<file path="src/rtl/vector_operand_fetch.sv">
// vector_operand_fetch
//   Fetches one pair of vector operands from a register file whose read
//   ports are narrower than a vector. Each vector is read as three
//   64-bit chunks over three strobe cycles. Each returning chunk is placed
//   into op1/op2. A one-cycle flag marks the point where both operands and
//   the latched operation code are complete.
//
// Ports
//   clk        in   clock, rising edge
//   rst        in   synchronous active-high reset
//   start      in   fetch request, sampled only while idle
//   rs1, rs2   in   source vector register indices
//   funct_in   in   operation code passed through to the adder
//   rf_rd_en   out  register-file read strobe
//   rf_addr1/2 out  read addresses {rs, chunk}, zero when not strobing
//   rf_rdata1/2 in  read data, valid one cycle after the strobe
//   op1, op2   out  assembled operands (lane 0 = bits 7:0)
//   flag       out  one-cycle strobe: op1/op2/funct valid
//   funct      out  latched operation code
//   busy       out  high whenever a fetch is in progress
module vector_operand_fetch #(
    parameter int unsigned LANES   = 24,
    parameter int unsigned LANE_W  = 8,
    parameter int unsigned CHUNK_W = 64
) (
    input  logic                      clk,
    input  logic                      rst,
    input  logic                      start,
    input  logic [3:0]                rs1,
    input  logic [3:0]                rs2,
    input  logic [2:0]                funct_in,
    output logic                      rf_rd_en,
    output logic [5:0]                rf_addr1,
    output logic [5:0]                rf_addr2,
    input  logic [CHUNK_W-1:0]        rf_rdata1,
    input  logic [CHUNK_W-1:0]        rf_rdata2,
    output logic [LANES*LANE_W-1:0]   op1,
    output logic [LANES*LANE_W-1:0]   op2,
    output logic                      flag,
    output logic [2:0]                funct,
    output logic                      busy
);

    localparam int unsigned VEC_W      = LANES * LANE_W;
    localparam int unsigned NCHUNK     = VEC_W / CHUNK_W;
    localparam logic [1:0]  LAST_CHUNK = 2'(NCHUNK - 1);

    typedef enum logic [1:0] {
        S_IDLE,
        S_REQ,
        S_DRAIN,
        S_DONE
    } state_t;

    state_t             state_q, state_d;
    logic [1:0]         cnt_q, cnt_d;
    logic [3:0]         rs1_q, rs1_d;
    logic [3:0]         rs2_q, rs2_d;
    logic [2:0]         funct_q, funct_d;
    // Tracks which chunk the read data on the bus belongs to. The data
    // arrives one cycle after its strobe.
    logic               cap_v_q, cap_v_d;
    logic [1:0]         cap_idx_q, cap_idx_d;
    logic [VEC_W-1:0]   op1_q, op1_d;
    logic [VEC_W-1:0]   op2_q, op2_d;

    always_ff @(posedge clk) begin
        if (rst) begin
            state_q   <= S_IDLE;
            cnt_q     <= '0;
            rs1_q     <= '0;
            rs2_q     <= '0;
            funct_q   <= '0;
            cap_v_q   <= 1'b0;
            cap_idx_q <= '0;
            op1_q     <= '0;
            op2_q     <= '0;
        end else begin
            state_q   <= state_d;
            cnt_q     <= cnt_d;
            rs1_q     <= rs1_d;
            rs2_q     <= rs2_d;
            funct_q   <= funct_d;
            cap_v_q   <= cap_v_d;
            cap_idx_q <= cap_idx_d;
            op1_q     <= op1_d;
            op2_q     <= op2_d;
        end
    end

    always_comb begin
        state_d   = state_q;
        cnt_d     = cnt_q;
        rs1_d     = rs1_q;
        rs2_d     = rs2_q;
        funct_d   = funct_q;
        rf_rd_en  = 1'b0;
        rf_addr1  = '0;
        rf_addr2  = '0;
        flag      = 1'b0;
        busy      = (state_q != S_IDLE);

        case (state_q)
            S_IDLE: begin
                if (start) begin
                    rs1_d   = rs1;
                    rs2_d   = rs2;
                    funct_d = funct_in;
                    cnt_d   = '0;
                    state_d = S_REQ;
                end
            end
            S_REQ: begin
                rf_rd_en = 1'b1;
                rf_addr1 = {rs1_q, cnt_q};
                rf_addr2 = {rs2_q, cnt_q};
                cnt_d    = cnt_q + 2'd1;
                if (cnt_q == LAST_CHUNK) begin
                    cnt_d   = '0;
                    state_d = S_DRAIN;
                end
            end
            S_DRAIN: begin
                state_d = S_DONE;
            end
            S_DONE: begin
                flag    = 1'b1;
                state_d = S_IDLE;
            end
            default: begin
                state_d = S_IDLE;
            end
        endcase
    end

    // Chunk capture. Older chunks of a previous fetch remain until this
    // fetch overwrites them one by one.
    always_comb begin
        cap_v_d   = rf_rd_en;
        cap_idx_d = cnt_q;
        op1_d     = op1_q;
        op2_d     = op2_q;
        if (cap_v_q) begin
            for (int unsigned k = 0; k < NCHUNK; k++) begin
                if (cap_idx_q == 2'(k)) begin
                    op1_d[k*CHUNK_W +: CHUNK_W] = rf_rdata1;
                    op2_d[k*CHUNK_W +: CHUNK_W] = rf_rdata2;
                end
            end
        end
    end

    assign op1   = op1_q;
    assign op2   = op2_q;
    assign funct = funct_q;

endmodule

</file>
<file path="config.mk">
export PLATFORM = ihp-sg13g2
export DESIGN_NAME = vector_operand_fetch
export DESIGN_NICKNAME = d
export VERILOG_FILES = /design/src/rtl/vector_operand_fetch.sv
export SDC_FILE = /design/constraint.sdc
export NUM_CORES = 1
export LEC_CHECK = 0
export ABC_AREA = 1
export BUFFER_PORTS_ARGS = -buffer_cell sg13g2_buf_2
export CAP_MARGIN = 20
export CORE_ASPECT_RATIO = 1.1
export CORE_MARGIN = 25
export CORE_UTILIZATION = 50
export CTS_CLUSTER_DIAMETER = 60
export CTS_CLUSTER_SIZE = 4
export DETAILED_ROUTE_END_ITERATION = 8
export HOLD_SLACK_MARGIN = 0.08
export PLACE_DENSITY_LB_ADDON = 0.05
export SYNTH_ARGS = -nofsm -noshare
export SYNTH_HDL_FRONTEND = slang
export SYNTH_SLANG_ARGS = --single-unit
</file>
<file path="constraint.sdc">
create_clock -name clk -period 1.22 [get_ports clk]
set_input_delay 0.122 -clock clk [delete_from_list [all_inputs] [get_ports clk]]
set_output_delay 0.122 -clock clk [all_outputs]
set_load 0.02 [all_outputs]
</file>
<file path="ihp-sg13g2_excerpts/config.mk">
# From ihp-sg13g2/config.mk (excerpt)
# A value set with ?= is a default, which the design's own settings replace.
export DONT_USE_CELLS += \
sg13g2_lgcp_1 \
sg13g2_sighold \
sg13g2_slgcp_1 \
sg13g2_dfrbp_2
export IO_PLACER_V ?= Metal2
export IO_PLACER_H ?= Metal3
export MIN_ROUTING_LAYER    ?= Metal2
export MAX_ROUTING_LAYER    ?= Metal5
</file>
<file path="ihp-sg13g2_excerpts/tech.lef">
# From ihp-sg13g2/lef/sg13g2_tech.lef (excerpt)
LAYER Metal1
  TYPE ROUTING ;
  DIRECTION HORIZONTAL ;
  PITCH 0.42 ;
  WIDTH 0.16 ;
END Metal1
LAYER Metal2
  TYPE ROUTING ;
  DIRECTION VERTICAL ;
  PITCH 0.48 ;
  WIDTH 0.20 ;
END Metal2
LAYER Metal3
  TYPE ROUTING ;
  DIRECTION HORIZONTAL ;
  PITCH 0.42 ;
  WIDTH 0.20 ;
END Metal3
LAYER Metal4
  TYPE ROUTING ;
  DIRECTION VERTICAL ;
  PITCH 0.48 ;
  WIDTH 0.20 ;
END Metal4
LAYER Metal5
  TYPE ROUTING ;
  DIRECTION HORIZONTAL ;
  PITCH 0.42 ;
  WIDTH 0.20 ;
END Metal5
# From ihp-sg13g2/lef/sg13g2_stdcell.lef (excerpt)
SITE CoreSite
  CLASS CORE ;
  SIZE 0.48 BY 3.78 ;
END CoreSite
</file>
<file path="ihp-sg13g2_excerpts/setRC.tcl">
# From ihp-sg13g2/setRC.tcl (excerpt)
# kohm/um and pF/um, for estimates until the routed wires are extracted.
set_layer_rc -layer Metal2 -resistance 2.53519E-03 -capacitance 1.69121E-04
set_layer_rc -layer Metal3 -resistance 1.54329E-03 -capacitance 1.82832E-04
set_layer_rc -layer Metal4 -resistance 6.31424E-04 -capacitance 1.66454E-04
set_layer_rc -layer Metal5 -resistance 6.84051E-04 -capacitance 8.57431E-05
set_wire_rc -signal -resistance 2.07259E-03 -capacitance 1.73072E-04
set_wire_rc -clock -resistance 2.48603E-03 -capacitance 1.44812E-04
</file>
<file path="ihp-sg13g2_excerpts/cells.lib">
/* An excerpt, not the whole library; the values are those that the flow read. Cells: for some kinds
   of gate, the type with the most total area after synthesis of the first run. It also covers part
   of the worst setup path after layout of the first run. Delay tables are given for some arcs of
   that path, cut to the rows and columns near its slews and loads. Everything else is left out. */
/* ihp-sg13g2/lib/sg13g2_stdcell_typ_1p20V_25C.lib */
library (sg13g2_stdcell_typ_1p20V_25C) {
  delay_model : table_lookup;
  capacitive_load_unit (1,pf);
  leakage_power_unit : "1pW";
  time_unit : "1ns";
  voltage_unit : "1V";
  nom_temperature : 25;
  nom_voltage : 1.2;
  operating_conditions (sg13g2_stdcell_typ_1p20V_25C) {
    process : 1;
    temperature : 25;
    voltage : 1.2;
  }
  lu_table_template (TIMING_DELAY_7x7ds1) {
    variable_1 : input_net_transition;
    variable_2 : total_output_net_capacitance;
  }
  cell (sg13g2_buf_2) {
    area : 9.072;
    pin (X) {
      direction : "output";
      function : "A";
      timing () {
        related_pin : "A";
        timing_sense : positive_unate;
        timing_type : combinational;
        cell_rise (TIMING_DELAY_7x7ds1) {
          index_1 ("0.0186, 0.0966");
          index_2 ("0.001, 0.0468");
          values ( \
            "0.0560683, 0.126202", \
            "0.0935084, 0.164723" \
          );
        }
      }
    }
    pin (A) {
      direction : "input";
      capacitance : 0.00261926;
    }
  }
  cell (sg13g2_dfrbpq_1) {
    area : 48.9888;
    cell_leakage_power : 510.516;
    pin (Q) {
      direction : "output";
      function : "IQ";
    }
    pin (CLK) {
      direction : "input";
      capacitance : 0.00276968;
    }
    pin (D) {
      direction : "input";
      capacitance : 0.00141962;
    }
    pin (RESET_B) {
      direction : "input";
      capacitance : 0.00508666;
    }
    ff (IQ,IQN) {
      clear : "RESET_B'";
      clocked_on : "CLK";
      next_state : "D";
    }
  }
  cell (sg13g2_dfrbpq_2) {
    area : 50.8032;
    pin (Q) {
      direction : "output";
      function : "IQ";
      timing () {
        related_pin : "CLK";
        timing_sense : non_unate;
        timing_type : rising_edge;
        cell_rise (TIMING_DELAY_7x7ds1) {
          index_1 ("0.0186, 0.0966");
          index_2 ("0.001, 0.0468");
          values ( \
            "0.167479, 0.239245", \
            "0.205028, 0.276785" \
          );
        }
      }
    }
    pin (CLK) {
      direction : "input";
      capacitance : 0.00277906;
    }
    pin (D) {
      direction : "input";
      capacitance : 0.00142328;
    }
    pin (RESET_B) {
      direction : "input";
      capacitance : 0.00513072;
    }
    ff (IQ,IQN) {
      clear : "RESET_B'";
      clocked_on : "CLK";
      next_state : "D";
    }
  }
  cell (sg13g2_inv_2) {
    area : 7.2576;
    pin (Y) {
      direction : "output";
      function : "!(A)";
      timing () {
        related_pin : "A";
        timing_sense : negative_unate;
        timing_type : combinational;
        cell_fall (TIMING_DELAY_7x7ds1) {
          index_1 ("0.0186, 0.0966, 0.174");
          index_2 ("0.001, 0.0468, 0.078");
          values ( \
            "0.0173028, 0.0716669, 0.106156", \
            "0.0342181, 0.117249, 0.15504", \
            "0.0429622, 0.15119, 0.195612" \
          );
        }
      }
    }
    pin (A) {
      direction : "input";
      capacitance : 0.00567488;
    }
  }
  cell (sg13g2_nor2_1) {
    area : 7.2576;
    cell_leakage_power : 82.9235;
    pin (Y) {
      direction : "output";
      function : "!(A+B)";
    }
    pin (A) {
      direction : "input";
      capacitance : 0.00304068;
    }
    pin (B) {
      direction : "input";
      capacitance : 0.00291906;
    }
  }
  cell (sg13g2_nor2_2) {
    area : 10.8864;
    pin (Y) {
      direction : "output";
      function : "!(A+B)";
      timing () {
        related_pin : "A";
        timing_sense : negative_unate;
        timing_type : combinational;
        cell_rise (TIMING_DELAY_7x7ds1) {
          index_1 ("0.0186, 0.0966");
          index_2 ("0.001, 0.0234");
          values ( \
            "0.0393946, 0.106203", \
            "0.0627281, 0.136898" \
          );
        }
      }
    }
    pin (A) {
      direction : "input";
      capacitance : 0.00580332;
    }
    pin (B) {
      direction : "input";
      capacitance : 0.00560432;
    }
  }
  cell (sg13g2_o21ai_1) {
    area : 9.072;
    cell_leakage_power : 126.64;
    pin (Y) {
      direction : "output";
      function : "!((A1+A2)*B1)";
    }
    pin (A1) {
      direction : "input";
      capacitance : 0.00337155;
    }
    pin (A2) {
      direction : "input";
      capacitance : 0.0033406;
    }
    pin (B1) {
      direction : "input";
      capacitance : 0.00320963;
    }
  }
}
</file>
# == Word-level counts from Yosys, hierarchy flattened ==
# Cells that the tools add are included.
# classes
n_addsub,1
mul,0
div,0
n_lt_le_gt_ge,0
n_eq_ne,8
n_shift,0
mux,10
bitwise,0
reduce_logical,10
# ops
op,count
2-to-1 mux 6 bit,2
AND reduction 2 bit,6
"== test 2 bit, second input constant",4
2-to-1 mux 2 bit,4
case mux 2 bit (4 select lines),1
"== test 2 x 1 -> 1 bit, second input constant",2
logical NOT 2 bit,2
"inequality test 2 bit, second input constant",2
case mux 2 bit (2 select lines),1
nonzero test 2 bit,2
"adder 2 x 1 -> 2 bit, second input constant",1
2-to-1 mux 1 bit,2
# totals
register_bits,402
latchBits,0
mem_bits_rw,0
romBits,0
input_bits,142
memories,0

# == Longest topological paths before layout ==
# Gate-level depths: netlist of the first run.
# depth
ltp_word,3
mapped_depth,8

# == Worst setup path before layout of the first run ==
# Ideal clock, no wire load.
# synth_timing
kind,register to output
startpoint,reg state_q[0]
endpoint,out rf_addr2[1]
arrival_time_ns,0.980
slack_ns,0.118
path_stages_with_launch,7
path_buffers,2
path_cell_list,dfrbpq_1 > inv_1 > nor2_1 > inv_1 > buf_1 > nor2_1 > buf_1
# synth_via
elab_chain_len,2
# synth_lines
element,line_no,text
from (decl),55,"state_t state_q, state_d;"
from (signal assigned),79,state_q <= state_d;
== test 2 x 1 -> 1 bit,103,case (state_q)
2-to-1 mux 6 bit,103,
to (decl),34,"output logic [5:0] rf_addr2,"
# Every way passes these cells.

# == Final worst setup path of the first run ==
# layout_timing
startpoint,reg state_q[0]
endpoint,out rf_addr1[5]
# layout_via
elab_chain_len,2
# layout_lines
element,line_no,text
== test 2 x 1 -> 1 bit,103,
2-to-1 mux 6 bit,103,
to (decl),33,"output logic [5:0] rf_addr1,"
# Every way passes these cells.

# == Use of the excerpt's cells after synthesis of the first run ==
# synth_cell_usage
cell_type,count,area_um2
dfrbpq_1,402,19693.5
nor2_1,518,3759.4
o21ai_1,268,2431.3
buf_2,27,244.9
nor2_2,10,108.9
inv_2,2,14.5
other types (14),545,6118.2
total,1772,32370.7

# == Cell delays on the worst setup path of the routed design of the first run ==
# Loads are pin plus wire capacitance. Wire resistance can move a delay away from a plain table lookup.
# layout_path_start
kind,register to output
launch_clock_arrival_ns,0.4105
# layout_path_arcs
cell_type,pins,edges,wire_delay_in_ns,input_transition_ns,fanout,output_load_pF,cell_delay_ns,t_out_ns
dfrbpq_2,CLK->Q,rise->rise,0.0000,0.0211,3,0.0160,0.1921,0.6026
inv_2,A->Y,rise->fall,0.0002,0.0454,2,0.0127,0.0395,0.6423
nor2_2,A->Y,fall->rise,0.0001,0.0291,2,0.0110,0.0727,0.7151
inv_2,A->Y,rise->fall,0.0001,0.0699,3,0.0173,0.0543,0.7696
buf_8,A->X,fall->fall,0.0003,0.0405,8,0.0643,0.0952,0.8650
nor2_2,B->Y,fall->rise,0.0009,0.0388,1,0.0096,0.0638,0.9296
buf_2,A->X,rise->rise,0.0002,0.0582,1,0.0248,0.1114,1.0412
# layout_path_end
arrival_time_ns,1.0418
required_ns,1.0980
slack_ns,0.0562

==> impl_metrics.toml, run 1 <==
[status]
outcome = "complete, but fails checks"
violations = "max-fanout violations"

[layout]
regArea_um2 = 19700
n_antenna_cell = 0
area_growth_pct = 49.5
fillerInstances = 2661
fin_area_um2 = 48400
layout-drive-gt1-share_pct = 28.4
utilization_pct = 75.6
fin_cells = 3090
layout.cells.most_common_list = "576 x sg13g2_buf_2, 506 x sg13g2_nor2_1, 402 x sg13g2_tiehi"
layout.cells.most_common = "sg13g2_buf_2"
multiInputGateArea_um2 = 9770
final_nets = 3222

[critical_path]
setup.worst_path.class = "reg2out"
cp_data_arrival_time_ns = 1.04
cp_slowest_cell = "sg13g2_dfrbpq_2"
critical_path.top_delay_family = "buffers and inverters"
crit_chain = "inv_2, nor2_2, inv_2, buf_8, nor2_2, buf_2"
worstPathRequired_ns = 1.10
worst-path-max-fanout = 8
timing.critical_path.slowest_cell_delay_ns = 0.19
worst_setup_path_start_kind = "register"
timing.critical_path.buf_inv = 4
timing.critical_path.to_type = "primary output"

[timing]
slew-limit-headroom_pct = 89.6
final-hold-violation-count = 0
fanout_violations = 1
skew_ns = 0.0127
fmax_mhz = 859
rsz0062_at_grt = "true"
tightest_slew_ns = 0.261
drv_slew = 0
layout_worst_path_cycle_share_pct = 95.4
min_period_ns = 1.16
fin_ws_ns = 0.0562
setup_viol_count_final = 0

[floorplan]
die_y_um = 317
floorplan.tapcells = 0
rows = 70
fp.coreArea_um2 = 64000
die_area_um2 = 92700
boundaryPins = 544
die_width_um = 293
initial_utilization_pct = 50.6

[global_route]
first_global_vias = 16634
initial_antenna_violation_count = 0
grt_util_all_layers_pct = 12.4
pin_count_of_the_biggest_net_entering_global_routing = 17
global_route.overflow_total = 0
global_route_wire_length_before_repair_um = 131000

[clock_tree]
cts_root_buffer = "sg13g2_buf_8"
htreeDepth = 4
cts_tree = "done"
cts_made_buffers = 118
cts_buffer_depth = 3
tritoncts_num_sinks = 402
clk_latency_ns = 0.42
clk_pin_slew_ns = 0.02

[synthesis]
synth.top_cell.area_share_pct = 60.8
post-synth-top-area-cell = "sg13g2_dfrbpq_1"
seq_area_frac_synth_pct = 60.8
synth.area.top_cells = "sg13g2_dfrbpq_1 61%, sg13g2_nor2_1 12%, sg13g2_o21ai_1 7.5%"
avgSynthCellArea_um2 = 18.3
synth_seq_cells = 402
netlist_area_um2 = 32400
ys_warn_count = 1
count_of_mapped_cells_out_of_synthesis = 1772
post_synth_num_cell_types = 20

[power]
ir_drop_v = 0.0224
power_density_over_the_cells_nw_per_um2 = 871
leakagePower_nw = 1410

[routing]
drt-initial-drc-count = 889
remaining_drc_errors = 0
routed_via_density = 5.20
totalWireLength_um = 90200
drt_first_pass_iters = 5
via_count = 16056
route.antenna.remaining_nets = 0
wl_per_cell_um = 29.2

[job]
cap_violations = 0

[min_path]
hold_class = "in2reg"

[placed_design]
detailedPlacementHpwl_um = 69800
postPlaceCellArea_um2 = 40100
placement.setup.worst_slack_ns = -0.0582
place_congestion = 0.604
numPortBuffers = 543
placed_cells_incl_taps = 2809
Yosys cell counts, drive strengths merged:
cell type / n
a21oi: 141
and2: 1
buf: 135
dfrbpq: 402
inv: 152
nand2: 9
nand2b: 1
nand3: 3
nor2: 528
nor2b: 1
nor3: 130
o21ai: 268
tiehi: 1
final cells by class:
| class | count | share of cell area [%] |
|---|---|---|
| tie | 402 | 6.03 |
| sequential | 402 | 40.7 |
| clock inverter | 1 | 0.0150 |
| inverter | 152 | 1.73 |
| clock buffer | 129 | 12.0 |
| multi-input combinational | 1082 | 20.2 |
| timing repair buffer | 922 | 19.3 |
worst min-delay path: stages:
cell	delay, ns
sg13g2_buf_2	0.14
sg13g2_buf_1	0.17
sg13g2_nor3_2	0.06
sequential cells by signal, indices dropped and copies added, names as in the netlist:
signal / cells
cap_idx_d: 2
cap_idx_q: 2
cap_v_q: 1
funct: 3
op1: 192
op2: 192
rs1_q: 4
rs2_q: 4
state_q: 2
cells by family (layout without fill, tap and decap cells):
| group | after synthesis | in the layout | share of synthesized area (%) |
|---|---|---|---|
| flip-flops | 402 | 402 | 60.8 |
| AND/OR/NAND/NOR | 673 | 673 | 18.6 |
| AO/OA/AOI/OAI | 409 | 409 | 11.5 |
| other | 1 | 402 | 0.0224 |
| buffers and inverters | 287 | 1204 | 9.13 |
report_power, final:
part	switching (W)	total [W]	internal, W
registers	0.000208	0.0188	0.0186
logic	0.00164	0.00269	0.00105
clock network	0.00544	0.0206	0.0152
per-layer routing:
layer | wire length, um | GRT usage (%) | up-vias
Metal5 | 0 | 0 | -
Metal4 | 3440 | 0.384 | 0
Metal3 | 40300 | 20.1 | 362
Metal2 | 46400 | 30.2 | 7400
Metal1 | - | - | 8294
worst paths after layout:
kind                           start                    end  slack [ns]  cells after the start
max          state_q[0]$_SDFFE_PP0P_            rf_addr1[5]        0.06                      6
max reg2reg       cap_v_q$_SDFF_PP0_  op1[123]$_SDFFE_PP0P_        0.08                      9
min reg2reg    funct[0]$_SDFFE_PP0P_  funct[0]$_SDFFE_PP0P_        0.28                      2
min                              rst   op2[89]$_SDFFE_PP0P_        0.13                      3
timing repair:
item                       CTS  global route
setup endpoints to repair   20            30
resized for setup            9            17
hold endpoints to repair   399             0
pin swaps                    0             3
setup buffers                1             7
hold buffers               143             0
stage by stage:
stage | total power, W | setup TNS, ns | hold WS [ns]
finish | 0.0421 | 0 | 0.126
global route | 0.0431 | -0.152 | 0.142
CTS | 0.0421 | 0 | 0.104
detailed placement | 0.0212 | -0.337 | 0.277
global placement | 0.0212 | 0 | 0.273
floorplan | 0.0202 | 0 | 0.242
No activity file was read; power rests on OpenSTA's default activity.
==> run 2, diff against run 1 <==
--- a/config.mk
+++ b/config.mk
@@ -16,6 +16,7 @@
 export DETAILED_ROUTE_END_ITERATION = 8
 export HOLD_SLACK_MARGIN = 0.08
 export PLACE_DENSITY_LB_ADDON = 0.05
+export REMOVE_ABC_BUFFERS = 1
 export SYNTH_ARGS = -nofsm -noshare
 export SYNTH_HDL_FRONTEND = slang
 export SYNTH_SLANG_ARGS = --single-unit
==> impl_metrics.toml, run 2 (synthesis results as in run 1) <==
[routing]
drt_first_pass_iters = 5
route.antenna.remaining_nets = 0
via_count = 16062
remaining_drc_errors = 0
drt-initial-drc-count = 1023
routed_via_density = 5.19
totalWireLength_um = 89300
wl_per_cell_um = 28.8

[power]
switching_share_pct = 17.2
seqPwrFrac_pct = 44.7
ir_drop_v = 0.0217
power.internal_w = 0.0349
switching_power_w = 0.00722
power.clock.fraction_pct = 48.9
leakagePower_nw = 1410
combPwrFrac_pct = 6.4
power_density_over_the_cells_nw_per_um2 = 867

[timing]
tightest_slew_ns = 0.271
slew-limit-headroom_pct = 89.2
min_period_ns = 1.19
rsz0062_at_grt = "true"
fmax_mhz = 840
setup_viol_count_final = 0
skew_ns = 0.00723
fin_worst_hold_slack_ns = 0.146
drv_slew = 0
fanout_violations = 1
layout_worst_path_cycle_share_pct = 97.6
setup_total_negative_slack_ns = 0
final-hold-violation-count = 0
fin_ws_ns = 0.0297

[critical_path]
timing.critical_path.to_type = "primary output"
worstPathRequired_ns = 1.10
critPathMostFrequentCell = "sg13g2_inv_2"
cp_data_arrival_time_ns = 1.07
worst_setup_path_start_kind = "register"
cp_slowest_cell = "sg13g2_dfrbpq_2"
timing.critical_path.slowest_cell_delay_ns = 0.20
crit_chain = "inv_2, nor2_2, inv_2, buf_8, nor2_1, buf_2"
critical_path.top_delay_family = "buffers and inverters"
setup.worst_path.class = "reg2out"
timing.critical_path.buf_inv = 4
worst-path-max-fanout = 8

[global_route]
grt_util_all_layers_pct = 12.4
gr-usage-metal2_pct = 31.1
pin_count_of_the_biggest_net_entering_global_routing = 17
metal3_usage_pct = 18.9
global_route.overflow_total = 0
gr-usage-metal4_pct = 0.639
top_usage_layer = "Metal2"
first_global_vias = 16753
initial_antenna_violation_count = 0
global_route_wire_length_before_repair_um = 131000

[status]
outcome = "complete, but fails checks"
violations = "max-fanout violations"

[layout]
layout.cells.most_common = "sg13g2_buf_2"
fin_cells = 3097
final_nets = 3229
area_growth_pct = 50.0
n_antenna_cell = 0
layout-drive-gt1-share_pct = 28.6
utilization_pct = 75.9
layout.cells.most_common_list = "581 x sg13g2_buf_2, 510 x sg13g2_nor2_1, 402 x sg13g2_tiehi"

[clock_tree]
cts_buffer_depth = 3
tritoncts_num_sinks = 402
cts_tree = "done"
cts_made_buffers = 118
cts_root_buffer = "sg13g2_buf_8"
clk_latency_ns = 0.41
clk_pin_slew_ns = 0.02
htreeDepth = 4

[floorplan]
initial_utilization_pct = 50.6
rows = 70
die_area_um2 = 92700
die_y_um = 317
fp.coreArea_um2 = 64000
floorplan.tapcells = 0
die_width_um = 293
boundaryPins = 544

[placed_design]
placed_cells_incl_taps = 2821
placement.setup.worst_slack_ns = -0.0583
place_congestion = 0.608
detailedPlacementHpwl_um = 69200
numPortBuffers = 543

[job]
cap_violations = 0

[min_path]
hold_class = "in2reg"
## run 2: changes by cell type in the layout (fill, tap and decap cells not counted), moves of 2 or more
cell           before  now
sg13g2_nor2_1     506  510
sg13g2_nor2_2      22   18
sg13g2_buf_2      576  581
sg13g2_inv_2        4    6
sg13g2_buf_1      175  173
sg13g2_buf_4       16   10
sg13g2_buf_8       13   24
## run 2: worst min-delay path: cells and delay by family
kind	cells	cell delay (ns)
buffers and inverters	2	0.31
and+or+nand+nor	1	0.08
## run 2: repair_timing
item                                    CTS  global route
pin swaps                                 0             1
endpoints found under the setup margin   10            17
resized for setup                         5            13
setup buffers                             1             3
hold buffers                            142             0
hold endpoints to repair                399             0
## run 2: final cells by class
type,instances,area [um^2]
multi-input combinational,1082,9750
fill,2636,15400
clock inverter,1,7.26
inverter,152,836
sequential,402,19700
clock buffer,129,5830
timing repair buffer,929,9530
tie,402,2920
## run 2: layer usage
layer,vias up,routed length [um]
Metal3,363,38000
Metal2,7395,48200
Metal5,-,0
Metal1,8304,-
Metal4,0,3050
## run 2: path summary, 6_finish.rpt
path	cells after the start	endpoint	slack [ns]	start
worst max-delay path	6	rf_addr1[4]	0.03	state_q[0]$_SDFFE_PP0P_
worst max register to register	6	rs2_q[3]$_SDFFE_PP0P_	0.12	state_q[0]$_SDFFE_PP0P_
worst min register to register	2	op1[129]$_SDFFE_PP0P_	0.28	op1[129]$_SDFFE_PP0P_
worst min-delay path	3	op2[78]$_SDFFE_PP0P_	0.15	rst
## run 2: stage by stage
step / power [W] / area [um^2]
6_report: 0.0421 / 48600
5_1_grt: 0.0430 / 48600
4_1_cts: 0.0421 / 48500
3_5_place_dp: 0.0212 / 40300
3_3_place_gp: 0.0212 / 40300
2_1_floorplan: 0.0202 / 33200
## run 2: power by group through the flow
stage	Combinational, W	Sequential, W	Clock, W
floorplan	0.00112	0.0191	0
global route	0.00295	0.0188	0.0213
detailed placement	0.00232	0.0189	0
global placement	0.00229	0.0189	0
CTS	0.00263	0.0188	0.0207
finish	0.00270	0.0188	0.0206
==> run 3, diff against run 2 <==
==> constraint.sdc (replaced) <==
create_clock -name clk -period 1.22 [get_ports clk]
set_input_delay 0.122 -clock clk [delete_from_list [all_inputs] [get_ports clk]]
set_output_delay 0.122 -clock clk [all_outputs]
set_load 0.05 [all_outputs]
==> impl_metrics.toml, run 3 (synthesis results as in run 1) <==
[routing]
route.antenna.remaining_nets = 0
drt_first_pass_iters = 5
routed_via_density = 5.21
wl_per_cell_um = 29.0
totalWireLength_um = 90000
remaining_drc_errors = 0
via_count = 16156
drt-initial-drc-count = 1024

[min_path]
hold_class = "in2reg"
worst_hold_path.num_cells = 3
holdPathEnd = "op2[78]$_SDFFE_PP0P_"
min_from = "rst"

[layout]
final_nets = 3230
fillerInstances = 2599
layout.cells.most_common_list = "569 x sg13g2_buf_2, 508 x sg13g2_nor2_1, 402 x sg13g2_tiehi"
layout.cells.most_common = "sg13g2_buf_2"
area_growth_pct = 50.6
n_antenna_cell = 0
utilization_pct = 76.2
regArea_um2 = 19700
fin_area_um2 = 48800
multiInputGateArea_um2 = 9750
layout-drive-gt1-share_pct = 28.7

[placed_design]
place_congestion = 0.608
numPortBuffers = 543
placement.setup.worst_slack_ns = -0.0583
postPlaceCellArea_um2 = 40300
detailedPlacementHpwl_um = 69200

[global_route]
grt_util_all_layers_pct = 12.4
global_route_wire_length_before_repair_um = 131000
first_global_vias = 16772
initial_antenna_violation_count = 0
global_route.overflow_total = 0
pin_count_of_the_biggest_net_entering_global_routing = 17

[floorplan]
boundaryPins = 544
rows = 70
fp.coreArea_um2 = 64000
die_y_um = 317
floorplan.tapcells = 0
die_width_um = 293
die_area_um2 = 92700
initial_utilization_pct = 50.6

[status]
outcome = "complete, but fails checks"
violations = "max-fanout violations"

[timing]
fmax_mhz = 828
fanout_violations = 1
drv_slew = 0
setup_viol_count_final = 0
skew_ns = 0.00741
min_period_ns = 1.21
final-hold-violation-count = 0
layout_worst_path_cycle_share_pct = 99.0
setup_total_negative_slack_ns = 0
rsz0062_at_grt = "true"
fin_ws_ns = 0.0116
slew-limit-headroom_pct = 88.7
tightest_slew_ns = 0.283

[clock_tree]
cts_tree = "done"
clk_latency_ns = 0.41
cts_root_buffer = "sg13g2_buf_8"
tritoncts_num_sinks = 402
htreeDepth = 4
cts_made_buffers = 118
clk_pin_slew_ns = 0.02
cts_buffer_depth = 3

[critical_path]
timing.critical_path.slowest_cell_delay_ns = 0.20
r2r_start = "state_q[0]$_SDFFE_PP0P_"
worst-path-max-fanout = 8
worst-r2r-setup-slack_ns = 0.03
crit_chain = "inv_2, nor2_2, inv_4, buf_16, nor2_2, buf_8"
worstPathRequired_ns = 1.10
timing.critical_path.to_type = "primary output"
critical_path.reg2reg.endpoint = "rs2_q[3]$_SDFFE_PP0P_"
cp_slowest_cell = "sg13g2_dfrbpq_2"
critPathMostFrequentCell = "sg13g2_nor2_2"
setup.worst_path.class = "reg2out"
worst_setup_path_start_kind = "register"
cp_data_arrival_time_ns = 1.09
worst_r2r_path_depth = 6

[power]
power_density_over_the_cells_nw_per_um2 = 876
p_total_w = 0.0427
ir_drop_v = 0.0217
leakagePower_nw = 1410

[job]
cap_violations = 0
==> run 3: cell count changes in the layout (fill, tap and decap cells not counted), sizes merged <==
cell and change:
buf +1
==> run 3: critical path: cells and delay by family (launching register included) <==
kind,cells,cell delay (ns)
buffers and inverters,4,0.30
DFF,1,0.20
and+or+nand+nor,2,0.18
==> run 3: per-stage QoR <==
step	hold WS (ns)	cells
final	0.144	3098
after global routing	0.113	3098
after CTS	0.102	3097
after detailed placement	0.278	2821
after global placement	0.273	2818
after floorplan	0.175	2038
==> run 3: how the worst max path moves through the flow <==
stage | cells after the start | startpoint | slack [ns] | end
2_1_floorplan | 4 | cap_idx_q[0]$_SDFF_PP0_ | -4.75 | op1[128]$_SDFFE_PP0P_
4_1_cts | 6 | state_q[0]$_SDFFE_PP0P_ | 0.003 | rf_addr1[2]
3_3_place_gp | 8 | cap_v_q$_SDFF_PP0_ | 0.13 | op2[57]$_SDFFE_PP0P_
5_1_grt | 6 | state_q[0]$_SDFFE_PP0P_ | -0.09 | rf_addr2[2]
3_5_place_dp | 8 | rst | -0.06 | op2[158]$_SDFFE_PP0P_
6_report | 6 | state_q[0]$_SDFFE_PP0P_ | 0.01 | rf_addr2[2]
==> run 3: power breakdown <==
group	total, W	switching (W)	internal [W]
Clock	0.0206	0.00538	0.0152
Sequential	0.0188	0.000203	0.0186
Combinational	0.00331	0.00221	0.00111
==> run 3: final cells by class <==
class | instances | area share (%)
clock buffers | 129 | 12.0
clock inverters | 1 | 0.0149
inverters | 152 | 1.72
multi-input cells | 1082 | 20.0
flip-flops and latches | 402 | 40.4
tie cells | 402 | 5.98
repair buffers | 930 | 19.9
==> run 3: timing repair <==
item	4_1_cts	5_1_grt
resized for setup	36	10
pin swaps	1	2
hold buffers	142	0
hold endpoints to repair	399	0
setup buffers	4	2
endpoints found under the setup margin	10	19
==> run 3: routing by layer <==
metal	wire length, um	up-vias	global-route usage [%]
Metal2	48400	7432	31.4
Metal1	-	8312	-
Metal3	38000	406	18.9
Metal4	3550	6	0.658
Metal5	18	-	0
